<file path="config.mk">
export PLATFORM = ihp-sg13g2
export DESIGN_NAME = axi_r_burst_arb
export DESIGN_NICKNAME = d
export VERILOG_FILES = /design/src/rtl/axi_ic_pkg.sv /design/src/rtl/rr_pick.sv /design/src/rtl/axi_r_burst_arb.sv
export SDC_FILE = /design/constraint.sdc
export NUM_CORES = 1
export LEC_CHECK = 0
export BUFFER_PORTS_ARGS = -buffer_cell sg13g2_buf_4
export CAP_MARGIN = 30
export CORE_MARGIN = 18
export CORE_UTILIZATION = 35
export DETAILED_ROUTE_END_ITERATION = 8
export HOLD_SLACK_MARGIN = 0.1
export PLACE_DENSITY_LB_ADDON = 0.08
export SYNTH_ARGS = -nofsm -noshare
export SYNTH_HDL_FRONTEND = slang
export SYNTH_SLANG_ARGS = --single-unit
</file>
<file path="constraint.sdc">
create_clock -name clk_i -period 2.9 [get_ports clk_i]
set_clock_uncertainty 0.15 [all_clocks]
set_input_delay 0.145 -clock clk_i [delete_from_list [all_inputs] [get_ports clk_i]]
set_output_delay 0.145 -clock clk_i [all_outputs]
set_load 0.01 [all_outputs]
</file>
<file path="src/rtl/axi_ic_pkg.sv">
// Shared types and defaults for the AXI interconnect R-channel blocks.
package axi_ic_pkg;

  typedef enum logic {
    ST_IDLE  = 1'b0,
    ST_BURST = 1'b1
  } arb_state_e;

  localparam int TIMEOUT_CYCLES_DEF = 1024;

endpackage

</file>
<file path="src/rtl/rr_pick.sv">
// Combinational round-robin picker: first requester at or after ptr_i, wrapping.
module rr_pick #(
  parameter int NumSlaves  = 2,
  parameter int GrantWidth = 1
) (
  input  logic [NumSlaves-1:0]  req_i,
  input  logic [GrantWidth-1:0] ptr_i,
  output logic [NumSlaves-1:0]  onehot_o,
  output logic [GrantWidth-1:0] bin_o,
  output logic                  any_o
);

  // Outer loop walks priority order from ptr_i; inner loop keeps every index constant.
  always_comb begin
    onehot_o = '0;
    bin_o    = '0;
    any_o    = 1'b0;
    for (int i = 0; i < NumSlaves; i++) begin
      for (int j = 0; j < NumSlaves; j++) begin
        if (!any_o && req_i[j] && (((int'(ptr_i) + i) % NumSlaves) == j)) begin
          any_o       = 1'b1;
          onehot_o[j] = 1'b1;
          bin_o       = GrantWidth'(j);
        end
      end
    end
  end

endmodule

</file>
<file path="src/rtl/axi_r_burst_arb.sv">
// R-channel burst-locking round-robin arbiter: one slave owns the master port until rlast.
// Optional watchdog release is compiled in with AXI_R_ARB_TIMEOUT_EN.
module axi_r_burst_arb
  import axi_ic_pkg::*;
#(
  parameter  int NumSlaves     = 2,
  parameter  int TimeoutCycles = TIMEOUT_CYCLES_DEF,
  localparam int GrantWidth    = (NumSlaves > 1) ? $clog2(NumSlaves) : 1
) (
  input  logic                  clk_i,
  input  logic                  rst_i,
  input  logic [NumSlaves-1:0]  rvalid_i,
  input  logic [NumSlaves-1:0]  rlast_i,
  input  logic                  rready_i,
  output logic                  valid_o,
  output logic [NumSlaves-1:0]  rready_o,
  output logic [NumSlaves-1:0]  grant_o,
  output logic [GrantWidth-1:0] bin_grant_o,
  output logic                  locked_o,
  output logic [7:0]            beat_cnt_o,
  output logic                  timeout_err_o
);

  if (TimeoutCycles < 2) begin : g_bad_timeout
    $error("TimeoutCycles must be at least 2");
  end

  arb_state_e            r_state;
  logic [NumSlaves-1:0]  r_grant;
  logic [GrantWidth-1:0] r_bin;
  logic [GrantWidth-1:0] r_rr_ptr;
  logic [7:0]            r_beat;

  logic                  w_locked;
  logic                  w_hs;
  logic                  w_last;
  logic [GrantWidth-1:0] w_next_ptr;
  logic [NumSlaves-1:0]  w_pick_req;
  logic [GrantWidth-1:0] w_pick_ptr;
  logic [NumSlaves-1:0]  w_onehot;
  logic [GrantWidth-1:0] w_bin;
  logic                  w_any;

  assign w_locked   = (r_state == ST_BURST);
  assign valid_o    = w_locked & |(r_grant & rvalid_i);
  assign rready_o   = w_locked ? (r_grant & {NumSlaves{rready_i}}) : '0;
  assign w_hs       = valid_o & rready_i;
  assign w_last     = |(r_grant & rlast_i);
  assign w_next_ptr = (r_bin == GrantWidth'(NumSlaves - 1)) ? '0 : r_bin + GrantWidth'(1);

  // While locked the picker serves the rlast re-arbitration: finished slave excluded.
  assign w_pick_req = w_locked ? (rvalid_i & ~r_grant) : rvalid_i;
  assign w_pick_ptr = w_locked ? w_next_ptr : r_rr_ptr;

  rr_pick #(
    .NumSlaves (NumSlaves),
    .GrantWidth(GrantWidth)
  ) u_pick (
    .req_i   (w_pick_req),
    .ptr_i   (w_pick_ptr),
    .onehot_o(w_onehot),
    .bin_o   (w_bin),
    .any_o   (w_any)
  );

`ifdef AXI_R_ARB_TIMEOUT_EN
  localparam int WdW = $clog2(TimeoutCycles);
  logic [WdW-1:0] r_wdog;
  logic           r_tmo;
  assign timeout_err_o = r_tmo;
`else
  assign timeout_err_o = 1'b0;
`endif

  always_ff @(posedge clk_i) begin
    if (rst_i) begin
      r_state  <= ST_IDLE;
      r_grant  <= '0;
      r_bin    <= '0;
      r_rr_ptr <= '0;
      r_beat   <= '0;
`ifdef AXI_R_ARB_TIMEOUT_EN
      r_wdog   <= '0;
      r_tmo    <= 1'b0;
`endif
    end else begin
`ifdef AXI_R_ARB_TIMEOUT_EN
      r_tmo <= 1'b0;
`endif
      case (r_state)
        ST_IDLE: begin
          if (w_any) begin
            r_state <= ST_BURST;
            r_grant <= w_onehot;
            r_bin   <= w_bin;
            r_beat  <= '0;
`ifdef AXI_R_ARB_TIMEOUT_EN
            r_wdog  <= '0;
`endif
          end
        end
        ST_BURST: begin
          if (w_hs) begin
`ifdef AXI_R_ARB_TIMEOUT_EN
            r_wdog <= '0;
`endif
            if (r_beat != 8'hFF) r_beat <= r_beat + 8'd1;
            if (w_last) begin
              r_rr_ptr <= w_next_ptr;
              if (w_any) begin
                r_grant <= w_onehot;
                r_bin   <= w_bin;
                r_beat  <= '0;
              end else begin
                r_state <= ST_IDLE;
                r_grant <= '0;
                r_bin   <= '0;
              end
            end
          end
`ifdef AXI_R_ARB_TIMEOUT_EN
          else if (r_wdog == WdW'(TimeoutCycles - 1)) begin
            r_tmo    <= 1'b1;
            r_rr_ptr <= w_next_ptr;
            r_state  <= ST_IDLE;
            r_grant  <= '0;
            r_bin    <= '0;
            r_wdog   <= '0;
          end else begin
            r_wdog <= r_wdog + WdW'(1);
          end
`endif
        end
      endcase
    end
  end

  assign grant_o     = r_grant;
  assign bin_grant_o = r_bin;
  assign locked_o    = w_locked;
  assign beat_cnt_o  = r_beat;

endmodule

</file>
<file path="ihp-sg13g2_excerpts/config.mk">
# From ihp-sg13g2/config.mk (excerpt)
# The design's config.mk overrides what is set with ?=.
export DONT_USE_CELLS += \
sg13g2_lgcp_1 \
sg13g2_sighold \
sg13g2_slgcp_1 \
sg13g2_dfrbp_2
export CORE_MARGIN ?= 17.5
export PLACE_DENSITY ?= 0.65
export MIN_ROUTING_LAYER    ?= Metal2
export MAX_ROUTING_LAYER    ?= Metal5
</file>
<file path="ihp-sg13g2_excerpts/tech.lef">
# From ihp-sg13g2/lef/sg13g2_tech.lef (excerpt)
LAYER Metal2
  TYPE ROUTING ;
  DIRECTION VERTICAL ;
  PITCH 0.48 ;
  WIDTH 0.20 ;
END Metal2
LAYER Metal3
  TYPE ROUTING ;
  DIRECTION HORIZONTAL ;
  PITCH 0.42 ;
  WIDTH 0.20 ;
END Metal3
LAYER Metal4
  TYPE ROUTING ;
  DIRECTION VERTICAL ;
  PITCH 0.48 ;
  WIDTH 0.20 ;
END Metal4
LAYER Metal5
  TYPE ROUTING ;
  DIRECTION HORIZONTAL ;
  PITCH 0.42 ;
  WIDTH 0.20 ;
END Metal5
# From ihp-sg13g2/lef/sg13g2_stdcell.lef (excerpt)
SITE CoreSite
  CLASS CORE ;
  SIZE 0.48 BY 3.78 ;
END CoreSite
</file>
<file path="ihp-sg13g2_excerpts/setRC.tcl">
# From ihp-sg13g2/setRC.tcl (excerpt)
# Resistance in kohm and capacitance in pF, per um of wire. Final timing uses extracted values instead.
set_layer_rc -layer Metal2 -resistance 2.53519E-03 -capacitance 1.69121E-04
set_layer_rc -layer Metal3 -resistance 1.54329E-03 -capacitance 1.82832E-04
set_layer_rc -layer Metal4 -resistance 6.31424E-04 -capacitance 1.66454E-04
set_layer_rc -layer Metal5 -resistance 6.84051E-04 -capacitance 8.57431E-05
set_wire_rc -signal -resistance 2.07259E-03 -capacitance 1.73072E-04
set_wire_rc -clock -resistance 2.48603E-03 -capacitance 1.44812E-04
</file>
<file path="ihp-sg13g2_excerpts/cells.lib">
/* Excerpt of the cell library that the flow read, with its values unchanged. Cells: for some kinds
   of gate, the type with the most total area after synthesis. It also covers part of the worst
   setup path after synthesis. Some of that path's arcs have their delay table, in full. Where
   several tables fit an arc's edges, the slowest sets its delay; tables that set no delay on this
   path are left out. The other tables are samples, cut to their first index points. Other cells,
   attributes and tables are omitted. */
/* ihp-sg13g2/lib/sg13g2_stdcell_typ_1p20V_25C.lib */
library (sg13g2_stdcell_typ_1p20V_25C) {
  delay_model : table_lookup;
  capacitive_load_unit (1,pf);
  leakage_power_unit : "1pW";
  time_unit : "1ns";
  voltage_unit : "1V";
  nom_temperature : 25;
  nom_voltage : 1.2;
  operating_conditions (sg13g2_stdcell_typ_1p20V_25C) {
    process : 1;
    temperature : 25;
    voltage : 1.2;
  }
  lu_table_template (TIMING_DELAY_7x7ds1) {
    variable_1 : input_net_transition;
    variable_2 : total_output_net_capacitance;
  }
  power_lut_template (passive_POWER_7x1ds1) {
    variable_1 : input_transition_time;
  }
  cell (sg13g2_a22oi_1) {
    area : 10.8486;
    pin (Y) {
      direction : "output";
      function : "!((A1*A2)+(B1*B2))";
      max_capacitance : 0.3;
      timing () {
        related_pin : "B2";
        timing_sense : negative_unate;
        timing_type : combinational;
        when : "(A1 * !A2)";
        cell_rise (TIMING_DELAY_7x7ds1) {
          index_1 ("0.0186, 0.0966, 0.174, 0.3294, 0.6408, 1.263, 2.5074");
          index_2 ("0.001, 0.0234, 0.039, 0.0648, 0.108, 0.18, 0.3");
          values ( \
            "0.0488768, 0.181292, 0.271338, 0.41983, 0.66821, 1.08206, 1.77091", \
            "0.0767183, 0.216653, 0.307048, 0.455959, 0.704842, 1.11851, 1.80894", \
            "0.0944001, 0.250369, 0.341671, 0.49049, 0.739276, 1.15394, 1.84245", \
            "0.118289, 0.310258, 0.410019, 0.563008, 0.81227, 1.22599, 1.91567", \
            "0.150558, 0.4019, 0.523683, 0.69707, 0.958837, 1.37604, 2.06512", \
            "0.191179, 0.527392, 0.684325, 0.902302, 1.20882, 1.66016, 2.35871", \
            "0.240286, 0.68933, 0.902984, 1.18863, 1.58235, 2.12844, 2.91052" \
          );
        }
      }
    }
    pin (A1) {
      direction : "input";
      capacitance : 0.00310361;
      rise_capacitance : 0.00308057;
      fall_capacitance : 0.00312665;
    }
    pin (A2) {
      direction : "input";
      capacitance : 0.00309569;
      rise_capacitance : 0.00314706;
      fall_capacitance : 0.00304433;
    }
    pin (B1) {
      direction : "input";
      capacitance : 0.00303787;
      rise_capacitance : 0.00317505;
      fall_capacitance : 0.0029007;
    }
    pin (B2) {
      direction : "input";
      capacitance : 0.00301539;
      rise_capacitance : 0.00307879;
      fall_capacitance : 0.002952;
    }
  }
  cell (sg13g2_and3_1) {
    area : 12.7008;
    cell_leakage_power : 146.662;
    pin (X) {
      direction : "output";
      function : "(A*B*C)";
      max_capacitance : 0.3;
    }
    pin (A) {
      direction : "input";
      capacitance : 0.00253572;
      rise_capacitance : 0.0025286;
      fall_capacitance : 0.00254283;
    }
    pin (B) {
      direction : "input";
      capacitance : 0.00251441;
      rise_capacitance : 0.00255653;
      fall_capacitance : 0.00247229;
    }
    pin (C) {
      direction : "input";
      capacitance : 0.00252248;
      rise_capacitance : 0.00257661;
      fall_capacitance : 0.00246835;
    }
  }
  cell (sg13g2_buf_8) {
    area : 23.5872;
    cell_leakage_power : 692.69;
    pin (X) {
      direction : "output";
      function : "A";
      max_capacitance : 2.4;
    }
    pin (A) {
      direction : "input";
      capacitance : 0.00856578;
      rise_capacitance : 0.00870885;
      fall_capacitance : 0.00842272;
    }
  }
  cell (sg13g2_dfrbpq_1) {
    area : 48.9888;
    cell_leakage_power : 510.516;
    pin (Q) {
      direction : "output";
      function : "IQ";
      max_capacitance : 0.3;
    }
    pin (CLK) {
      direction : "input";
      capacitance : 0.00276968;
      rise_capacitance : 0.00296935;
      fall_capacitance : 0.00253673;
      internal_power () {
        rise_power (passive_POWER_7x1ds1) {
          index_1 ("0.0186, 0.0966");
          values ( \
            "0.0110468, 0.0106605" \
          );
        }
      }
    }
    pin (D) {
      direction : "input";
      capacitance : 0.00141962;
      rise_capacitance : 0.00140953;
      fall_capacitance : 0.00142972;
    }
    pin (RESET_B) {
      direction : "input";
      capacitance : 0.00508666;
      rise_capacitance : 0.00509659;
      fall_capacitance : 0.00507838;
    }
    ff (IQ,IQN) {
      clear : "RESET_B'";
      clocked_on : "CLK";
      next_state : "D";
    }
  }
  cell (sg13g2_nand3_1) {
    area : 9.072;
    pin (Y) {
      direction : "output";
      function : "!(A*B*C)";
      max_capacitance : 0.3;
      timing () {
        related_pin : "C";
        timing_sense : negative_unate;
        timing_type : combinational;
        cell_fall (TIMING_DELAY_7x7ds1) {
          index_1 ("0.0186, 0.0966, 0.174, 0.3294, 0.6408, 1.263, 2.5074");
          index_2 ("0.001, 0.0234, 0.039, 0.0648, 0.108, 0.18, 0.3");
          values ( \
            "0.0571511, 0.192513, 0.285443, 0.439264, 0.696317, 1.12471, 1.839", \
            "0.0828929, 0.223763, 0.317191, 0.471129, 0.728545, 1.15743, 1.87152", \
            "0.099889, 0.250183, 0.344842, 0.499122, 0.756678, 1.18554, 1.8998", \
            "0.123249, 0.295429, 0.395541, 0.55316, 0.811579, 1.24064, 1.95658", \
            "0.153729, 0.37037, 0.482429, 0.65214, 0.919915, 1.35218, 2.06685", \
            "0.191117, 0.4857, 0.621321, 0.817591, 1.11162, 1.56554, 2.29138", \
            "0.248953, 0.650458, 0.832689, 1.07665, 1.42319, 1.93123, 2.70611" \
          );
        }
      }
    }
    pin (A) {
      direction : "input";
      capacitance : 0.00287977;
      rise_capacitance : 0.00291574;
      fall_capacitance : 0.0028438;
    }
    pin (B) {
      direction : "input";
      capacitance : 0.00300949;
      rise_capacitance : 0.00311491;
      fall_capacitance : 0.00290407;
    }
    pin (C) {
      direction : "input";
      capacitance : 0.00297917;
      rise_capacitance : 0.00310025;
      fall_capacitance : 0.00285809;
    }
  }
  cell (sg13g2_nand4_1) {
    area : 10.8864;
    cell_leakage_power : 91.5718;
    pin (Y) {
      direction : "output";
      function : "!(A*B*C*D)";
      max_capacitance : 0.3;
    }
    pin (A) {
      direction : "input";
      capacitance : 0.00287103;
      rise_capacitance : 0.00290247;
      fall_capacitance : 0.00283958;
    }
    pin (B) {
      direction : "input";
      capacitance : 0.00301034;
      rise_capacitance : 0.00310698;
      fall_capacitance : 0.00291369;
    }
    pin (C) {
      direction : "input";
      capacitance : 0.00302907;
      rise_capacitance : 0.00313842;
      fall_capacitance : 0.00291972;
    }
    pin (D) {
      direction : "input";
      capacitance : 0.00299934;
      rise_capacitance : 0.00312127;
      fall_capacitance : 0.00287742;
    }
  }
}
</file>
Word-level counts from Yosys, hierarchy flattened
Cells that the tools add are included.
Word-level totals
  bits in registers: 13
  word-level logic and storage cells: 72
  input port bits: 7
  output and inout bits: 16
Operators by class
  $add $sub $neg: 3
  bitwise operators: 9
  multiplexer cells: 33
  eq/ne operators: 5
  reduce and logical (&&, ||, !) cells: 17
Operator list (number)
  32-bit logical NOT: 2
  8-bit two-way mux: 5
  1-bit two-way mux: 18
  8-bit one-hot mux with 2 select lines: 1
  2-bit two-way mux: 6
  8-bit by 1-bit adder with 8-bit output, second input constant: 1
  2-bit bitwise AND: 4
  8-bit != test, second input constant: 1
  1-bit logical AND: 7
  2-bit by 1-bit != test with 1-bit output, second input constant: 3
  3-bit AND reduction: 2
  1-bit one-hot mux with 2 select lines: 2
  2-bit one-hot mux with 2 select lines: 1
  2-bit OR reduction: 2
  1-bit logical NOT: 3
  1-bit adder, second input constant: 2
  1-bit bitwise AND: 2
  2-bit == test, second input constant: 1
  2-bit inverter: 1
  2-bit AND reduction: 1
  1-bit bitwise AND, first input constant: 1
  1-bit inverter: 1

Longest topological paths before layout
  depth in word-level cells: 22
  mapped depth: 6
  mapped depth without buffers: 4

Modules after synthesis
From an unflattened synthesis, not the netlist that was laid out.
Unflattened totals
  cell total of the unflattened synthesis: 109
  area total of the unflattened synthesis: 1560.3 µm²
By module, submodules not included
  axi_r_burst_arb: seq. area each 636.9 µm², instances 1, area each 1511.3 µm², cells an instance 103
  rr_pick: seq. area each 0.0 µm², instances 1, area each 49.0 µm², cells an instance 6

Worst setup path before layout
No wires, ideal clock.
  kind: register -> register
  start point: register r_grant[1] (netlist: grant_o[1])
  end point: register r_beat[6] (netlist: beat_cnt_o[6])
  buffers on the path: 1
  cell stages (with the launch flop): 6
  path slack: 1746 ps
  setup time: 138 ps
  data arrival time: 866 ps
  period minus slack after synthesis: 1154 ps
  required time: 2612 ps
  cell sequence: dfrbpq_1 -> a22oi_1 -> or2_1 -> buf_8 -> nand3_1 -> a221oi_1
On the way
  longest elaborated chain between the ends: 18
  elaborated cells on any way between the ends: 27
  classes of those cells: eq/ne: 2; mux: 8; bitwise: 6; reduce/logical: 11
RTL lines
  start, declared: RTL line axi_r_burst_arb.sv:29  | logic [NumSlaves-1:0] r_grant;
  start signal, assigned: RTL line axi_r_burst_arb.sv:94  | r_grant <= w_onehot;
  start signal, assigned: RTL line axi_r_burst_arb.sv:111  | r_grant <= w_onehot;
  2-bit inverter: RTL line axi_r_burst_arb.sv:52  | assign w_pick_req = w_locked ? (rvalid_i & ~r_grant) : rvalid_i;
  2-bit bitwise AND: RTL line axi_r_burst_arb.sv:52
  2-bit two-way mux: RTL line axi_r_burst_arb.sv:52
  1-bit logical AND (2 in a row): RTL line rr_pick.sv:20  | if (!any_o && req_i[j] && (((int'(ptr_i) + i) % NumSlaves) == j)) begin
  1-bit two-way mux: RTL line rr_pick.sv:20
  1-bit logical NOT: RTL line rr_pick.sv:20
  1-bit logical AND (2 in a row): RTL line rr_pick.sv:20
  1-bit two-way mux: RTL line rr_pick.sv:20
  1-bit logical NOT: RTL line rr_pick.sv:20
  1-bit logical AND (2 in a row): RTL line rr_pick.sv:20
  1-bit two-way mux: RTL line rr_pick.sv:20
  8-bit two-way mux: RTL line axi_r_burst_arb.sv:110  | if (w_any) begin
  8-bit two-way mux: RTL line axi_r_burst_arb.sv:108  | if (w_last) begin
  8-bit two-way mux: RTL line axi_r_burst_arb.sv:103  | if (w_hs) begin
  8-bit one-hot mux with 2 select lines: RTL line axi_r_burst_arb.sv:90  | case (r_state)
  end signal, assigned: RTL line axi_r_burst_arb.sv:107  | if (r_beat != 8'hFF) r_beat <= r_beat + 8'd1;
  end, declared: RTL line axi_r_burst_arb.sv:32  | logic [7:0] r_beat;
Several ways; a longest one is shown, not always the timed one. The select of a mux whose other input is x is not followed.
A chain may end at the register's enable or synchronous reset.

Final worst setup path
  start point: input port rvalid_i[0]
  end point: register r_beat[6] (netlist: beat_cnt_o[6])
On the way
  longest elaborated chain between the ends: 20
  elaborated cells on any way between the ends: 27
  classes of those cells: eq/ne: 2; mux: 9; bitwise: 4; reduce/logical: 12
RTL lines
  start, declared: RTL line axi_r_burst_arb.sv:12  | input logic [NumSlaves-1:0] rvalid_i,
  2-bit bitwise AND: RTL line axi_r_burst_arb.sv:52
  2-bit two-way mux: RTL line axi_r_burst_arb.sv:52
  1-bit logical AND: RTL line rr_pick.sv:20
  1-bit two-way mux: RTL line rr_pick.sv:20
  1-bit logical NOT: RTL line rr_pick.sv:20
  1-bit logical AND (2 in a row): RTL line rr_pick.sv:20
  1-bit two-way mux: RTL line rr_pick.sv:20
  1-bit logical NOT: RTL line rr_pick.sv:20
  1-bit logical AND (2 in a row): RTL line rr_pick.sv:20
  1-bit two-way mux: RTL line rr_pick.sv:20
  1-bit logical NOT: RTL line rr_pick.sv:20
  1-bit logical AND (2 in a row): RTL line rr_pick.sv:20
  1-bit two-way mux: RTL line rr_pick.sv:20
  8-bit two-way mux: RTL line axi_r_burst_arb.sv:110
  8-bit two-way mux: RTL line axi_r_burst_arb.sv:108
  8-bit two-way mux: RTL line axi_r_burst_arb.sv:103
  8-bit one-hot mux with 2 select lines: RTL line axi_r_burst_arb.sv:90
Several ways; a longest one is shown, not always the timed one. The select of a mux whose other input is x is not followed.

Cells and area after synthesis, for the excerpt's cell types
Instances and area
  dfrbpq_1: number 12, area of all instances 587.9 µm²
  nand4_1: number 13, area of all instances 141.5 µm²
  nand3_1: number 15, area of all instances 136.1 µm²
  buf_8: number 4, area of all instances 94.3 µm²
  and3_1: number 6, area of all instances 76.2 µm²
  a22oi_1: number 7, area of all instances 75.9 µm²
  other types (20): number 68, area of all instances 609.6 µm²
  total: number 125, area of all instances 1721.6 µm²

Worst setup path after synthesis, arc by arc
No wires, ideal clock.
Start of the path
  kind: register -> register
  clock arrival at the launching flip-flop: 0.0000 ns
Arc by arc
  dfrbpq_1: arc CLK -> Q, transitions rise -> fall, slew at the input 0.0000 ns, load 0.0312 pF, cell delay 0.2173 ns
  a22oi_1: arc B2 -> Y, transitions fall -> rise, slew at the input 0.1017 ns, load 0.0196 pF, cell delay 0.1953 ns
  or2_1: arc B -> X, transitions rise -> rise, slew at the input 0.2002 ns, load 0.0087 pF, cell delay 0.1361 ns
  buf_8: arc A -> X, transitions rise -> rise, slew at the input 0.0508 ns, load 0.0277 pF, cell delay 0.0820 ns
  nand3_1: arc C -> Y, transitions rise -> fall, slew at the input 0.0287 ns, load 0.0060 pF, cell delay 0.0908 ns
  a221oi_1: arc A2 -> Y, transitions fall -> rise, slew at the input 0.0752 ns, load 0.0014 pF, cell delay 0.1442 ns
At the end point
  data arrival time: 0.8658 ns
  required time: 2.6120 ns
  path slack: 1.7462 ns

==> results.md <==
* Multi-input gate area at 936 um2
* DRC errors left at 0
* Clock H-tree levels at 1
* Synth warn at 1
* Critical Path End Type: flip-flop
* Initial antenna violation count at 0
* Switching share of power at 0.178
* Measured slew at the worst slew-check pin at 0.268 ns
* Port bufs at 21
* #FFs+latches synth at 12
* Critical Path Source Type: input pin
* Ant. Diodes at 0
* P_leak at ~170 nW
* Clk buf depth at 2
* Worst endpoint data arrival time at about 1.3 ns
* Top cells by area, synth: dfrbpq_1 34%, nand4_1 8.2%, nand3_1 7.9%
* Final nets at 170
* Total area of sequential cells at 588 um2
* Tot Pwr at 0.342 mW
* Drt pass-1 iters at 4
* Worst R2R Setup Slack at about 1.5 ns
* Metal4 wire length at 189 um
* Crit Reg-Reg Startpoint: grant_o[1]
* Reg2Reg Depth at 6
* Reg power frac at 0.668
* Vias in the first global route at 1006
* Largest net degree at the start of global routing at 9
* Final hold violation count at 0
* Worst path required time at 2.79 ns
* Area leader, netlist: dfrbpq_1
* Worst Hold Path Cells at 4
* Die Span Y at 106 um
* Commonest cells post-synth: 15 x nand3_1, 13 x nand4_1, 12 x dfrbpq_1
* GRT Total Usage at 0.0500
* Placed cell area at between 2000 and 2500 um2
* Status: finished, final reports clean
* Wire length on Metal3 at 1.50 mm
* VDD IR max at 1.65 mV
* Max-cap viol count at 0
* Fmax at about 700 MHz
* Area growth from synthesis to layout at 22.4%
* Post_cts resized at 0
* Skew-Pair Late Insertion Delay at 0.17 ns
* ANT nets after route at 0
* TritonCTS clock tree: done
* Sink Count at 12
* Int Power at 0.281 mW
* Final WL at 3.77 mm
* Via count at 1022
* Pins over their slew limit at 0
* Initial Util at 0.364
* Switching power at 0.0609 mW
* HP Class: in -> reg
* Setup TNS at 0 ns
* Post-synthesis cell type count at 26
* Final Cycle Share at 0.498
* Cells after Synth at 125
* RSZ-0062 raised after global routing: no
* Share of layout cells above drive strength 1 at 0.161
* Placer Congestion at 0.492
* Clock Tree Root: buf_4
* Clock power share at 0.219
* Horiz. Die Dim at 106 um
* RR Endpoint: beat_cnt_o[6]
* Slew HR at 0.893
* Synth Flop Type: dfrbpq_1
* Most common cell in the netlist: nand3_1
* Die area at ~11000 um2
* Max-fanout violation count at 0
* Post-layout min period at 1.44 ns
* Final setup viols at 0
* Tap Cells at 0
* Seq/Total Area, Yosys at 0.341
* WL Metal2 at 2.08 mm
* Worst-path clk slew at around 0.050 ns
* Comb power frac at 0.113
* Core footprint at around 4700 um2
* Hpwl dp at 2.95 mm
* Via/cell ratio at about 6.3
* CTS buffer count at 3
* Cell area after layout at 2110 um2
* FILL cells at 302
* Critical path class: in -> reg
* Startpoint of the worst hold path: rvalid_i[1]
* Sink of the worst hold path: grant_o[0]
* Total grt overflow at 0
* First-pass GRT wire length at 6.12 mm
* Mapped Area at 1720 um2
* Iter 0 DRT Violations at 82
* Post-CTS setup buffers at 0
* Routed len/inst at 23.4 um
* Critical path fanouts, max at 8
* Top Ports at 23
* Avg Cell Area, Syn at 13.8 um2
* Top cell type's share of synthesized area at 0.341
* # rows at 18
* Pwr Density at roughly 160 nW/um2
[cell families after synthesis]
logic type	count (synthesis)	synth area share
simple gates	72	0.413
compound gates	21	0.131
buf+inv	18	0.106
flops	12	0.341
other cells	2	0.00843
[worst max-delay path, stage by stage]
cell           delay [ns]
dlygate4sd3_1        0.35
buf_4                0.10
a22oi_1              0.17
or2_1                0.16
buf_1                0.15
a21o_1               0.15
a221oi_1             0.11
[how the worst max path moves through the flow]
stage | startpoint | slack [ns] | endpoint
floorplan | grant_o[1] | 1.75 | beat_cnt_o[6]
global route | grant_o[1] | 1.38 | beat_cnt_o[6]
finish | rvalid_i[0] | 1.46 | beat_cnt_o[6]
CTS | rvalid_i[0] | 1.46 | beat_cnt_o[6]
detailed placement | grant_o[1] | 1.51 | beat_cnt_o[6]
global placement | grant_o[1] | 1.53 | beat_cnt_o[6]
[per-layer routing]
| layer | global-route usage | part of all wire | up-vias |
|---|---|---|---|
| Metal1 | - | - | 525 |
| Metal2 | 0.140 | 0.55 | 450 |
| Metal3 | 0.0696 | 0.40 | 47 |
| Metal4 | 0 | 0.050 | 0 |
| Metal5 | 0 | 0 | - |
[area by class of cell]
| type | count | area share |
|---|---|---|
| Multi-Input combinational cell | 93 | 0.444 |
| Sequential cell | 12 | 0.279 |
| Timing Repair Buffer | 32 | 0.191 |
| Tie cell | 13 | 0.0448 |
| Clock buffer | 3 | 0.0207 |
| Inverter | 8 | 0.0207 |
[flip-flops by register name, summed over array words and instances (netlist names)]
name        count
locked_o        1
r_rr_ptr        1
grant_o         2
beat_cnt_o      8
[per-stage QoR]
| stage | hold WS, ns | instances | util | setup WS [ns] |
|---|---|---|---|---|
| floorplan | 0.0477 | 136 | - | 1.75 |
| global placement | 0.157 | 156 | 0.429 | 1.53 |
| detailed placement | 0.157 | 156 | 0.429 | 1.51 |
| CTS | 0.146 | 161 | 0.445 | 1.46 |
| global route | 0.172 | 161 | 0.445 | 1.38 |
| finish | 0.156 | 161 | 0.445 | 1.46 |
[cell usage in the layout (no fill, tap or decap)]
master	instances
a21o_1	3
dfrbpq_1	12
buf_4	24
a22oi_1	7
a221oi_1	2
nor2b_1	4
tielo	1
nor3_2	1
and2_1	3
tiehi	12
nor2_1	7
nand4_1	13
nand2_1	8
inv_1	8
dlygate4sd3_1	2
nand3b_1	3
nand2b_1	2
and3_1	6
nand3_1	15
buf_1	9
a21oi_1	2
o21ai_1	7
or3_2	1
or2_1	2
nor3_1	4
and4_1	3
[power groups by stage]
| stage | Combinational (mW) | Sequential (mW) | Clock, mW |
|---|---|---|---|
| 6_report | 0.0387 | 0.228 | 0.0750 |
| 5_1_grt | 0.0432 | 0.228 | 0.0849 |
| 4_1_cts | 0.0387 | 0.228 | 0.0793 |
| 3_5_place_dp | 0.0369 | 0.231 | 0 |
| 3_3_place_gp | 0.0371 | 0.231 | 0 |
| 2_1_floorplan | 0.0244 | 0.232 | 0 |
[repair_timing]
action                     4_1_cts  5_1_grt
hold buffers                     2        0
setup endpoints to repair        0        0
hold endpoints to repair         4        0
(Power assumes the default switching activity.)
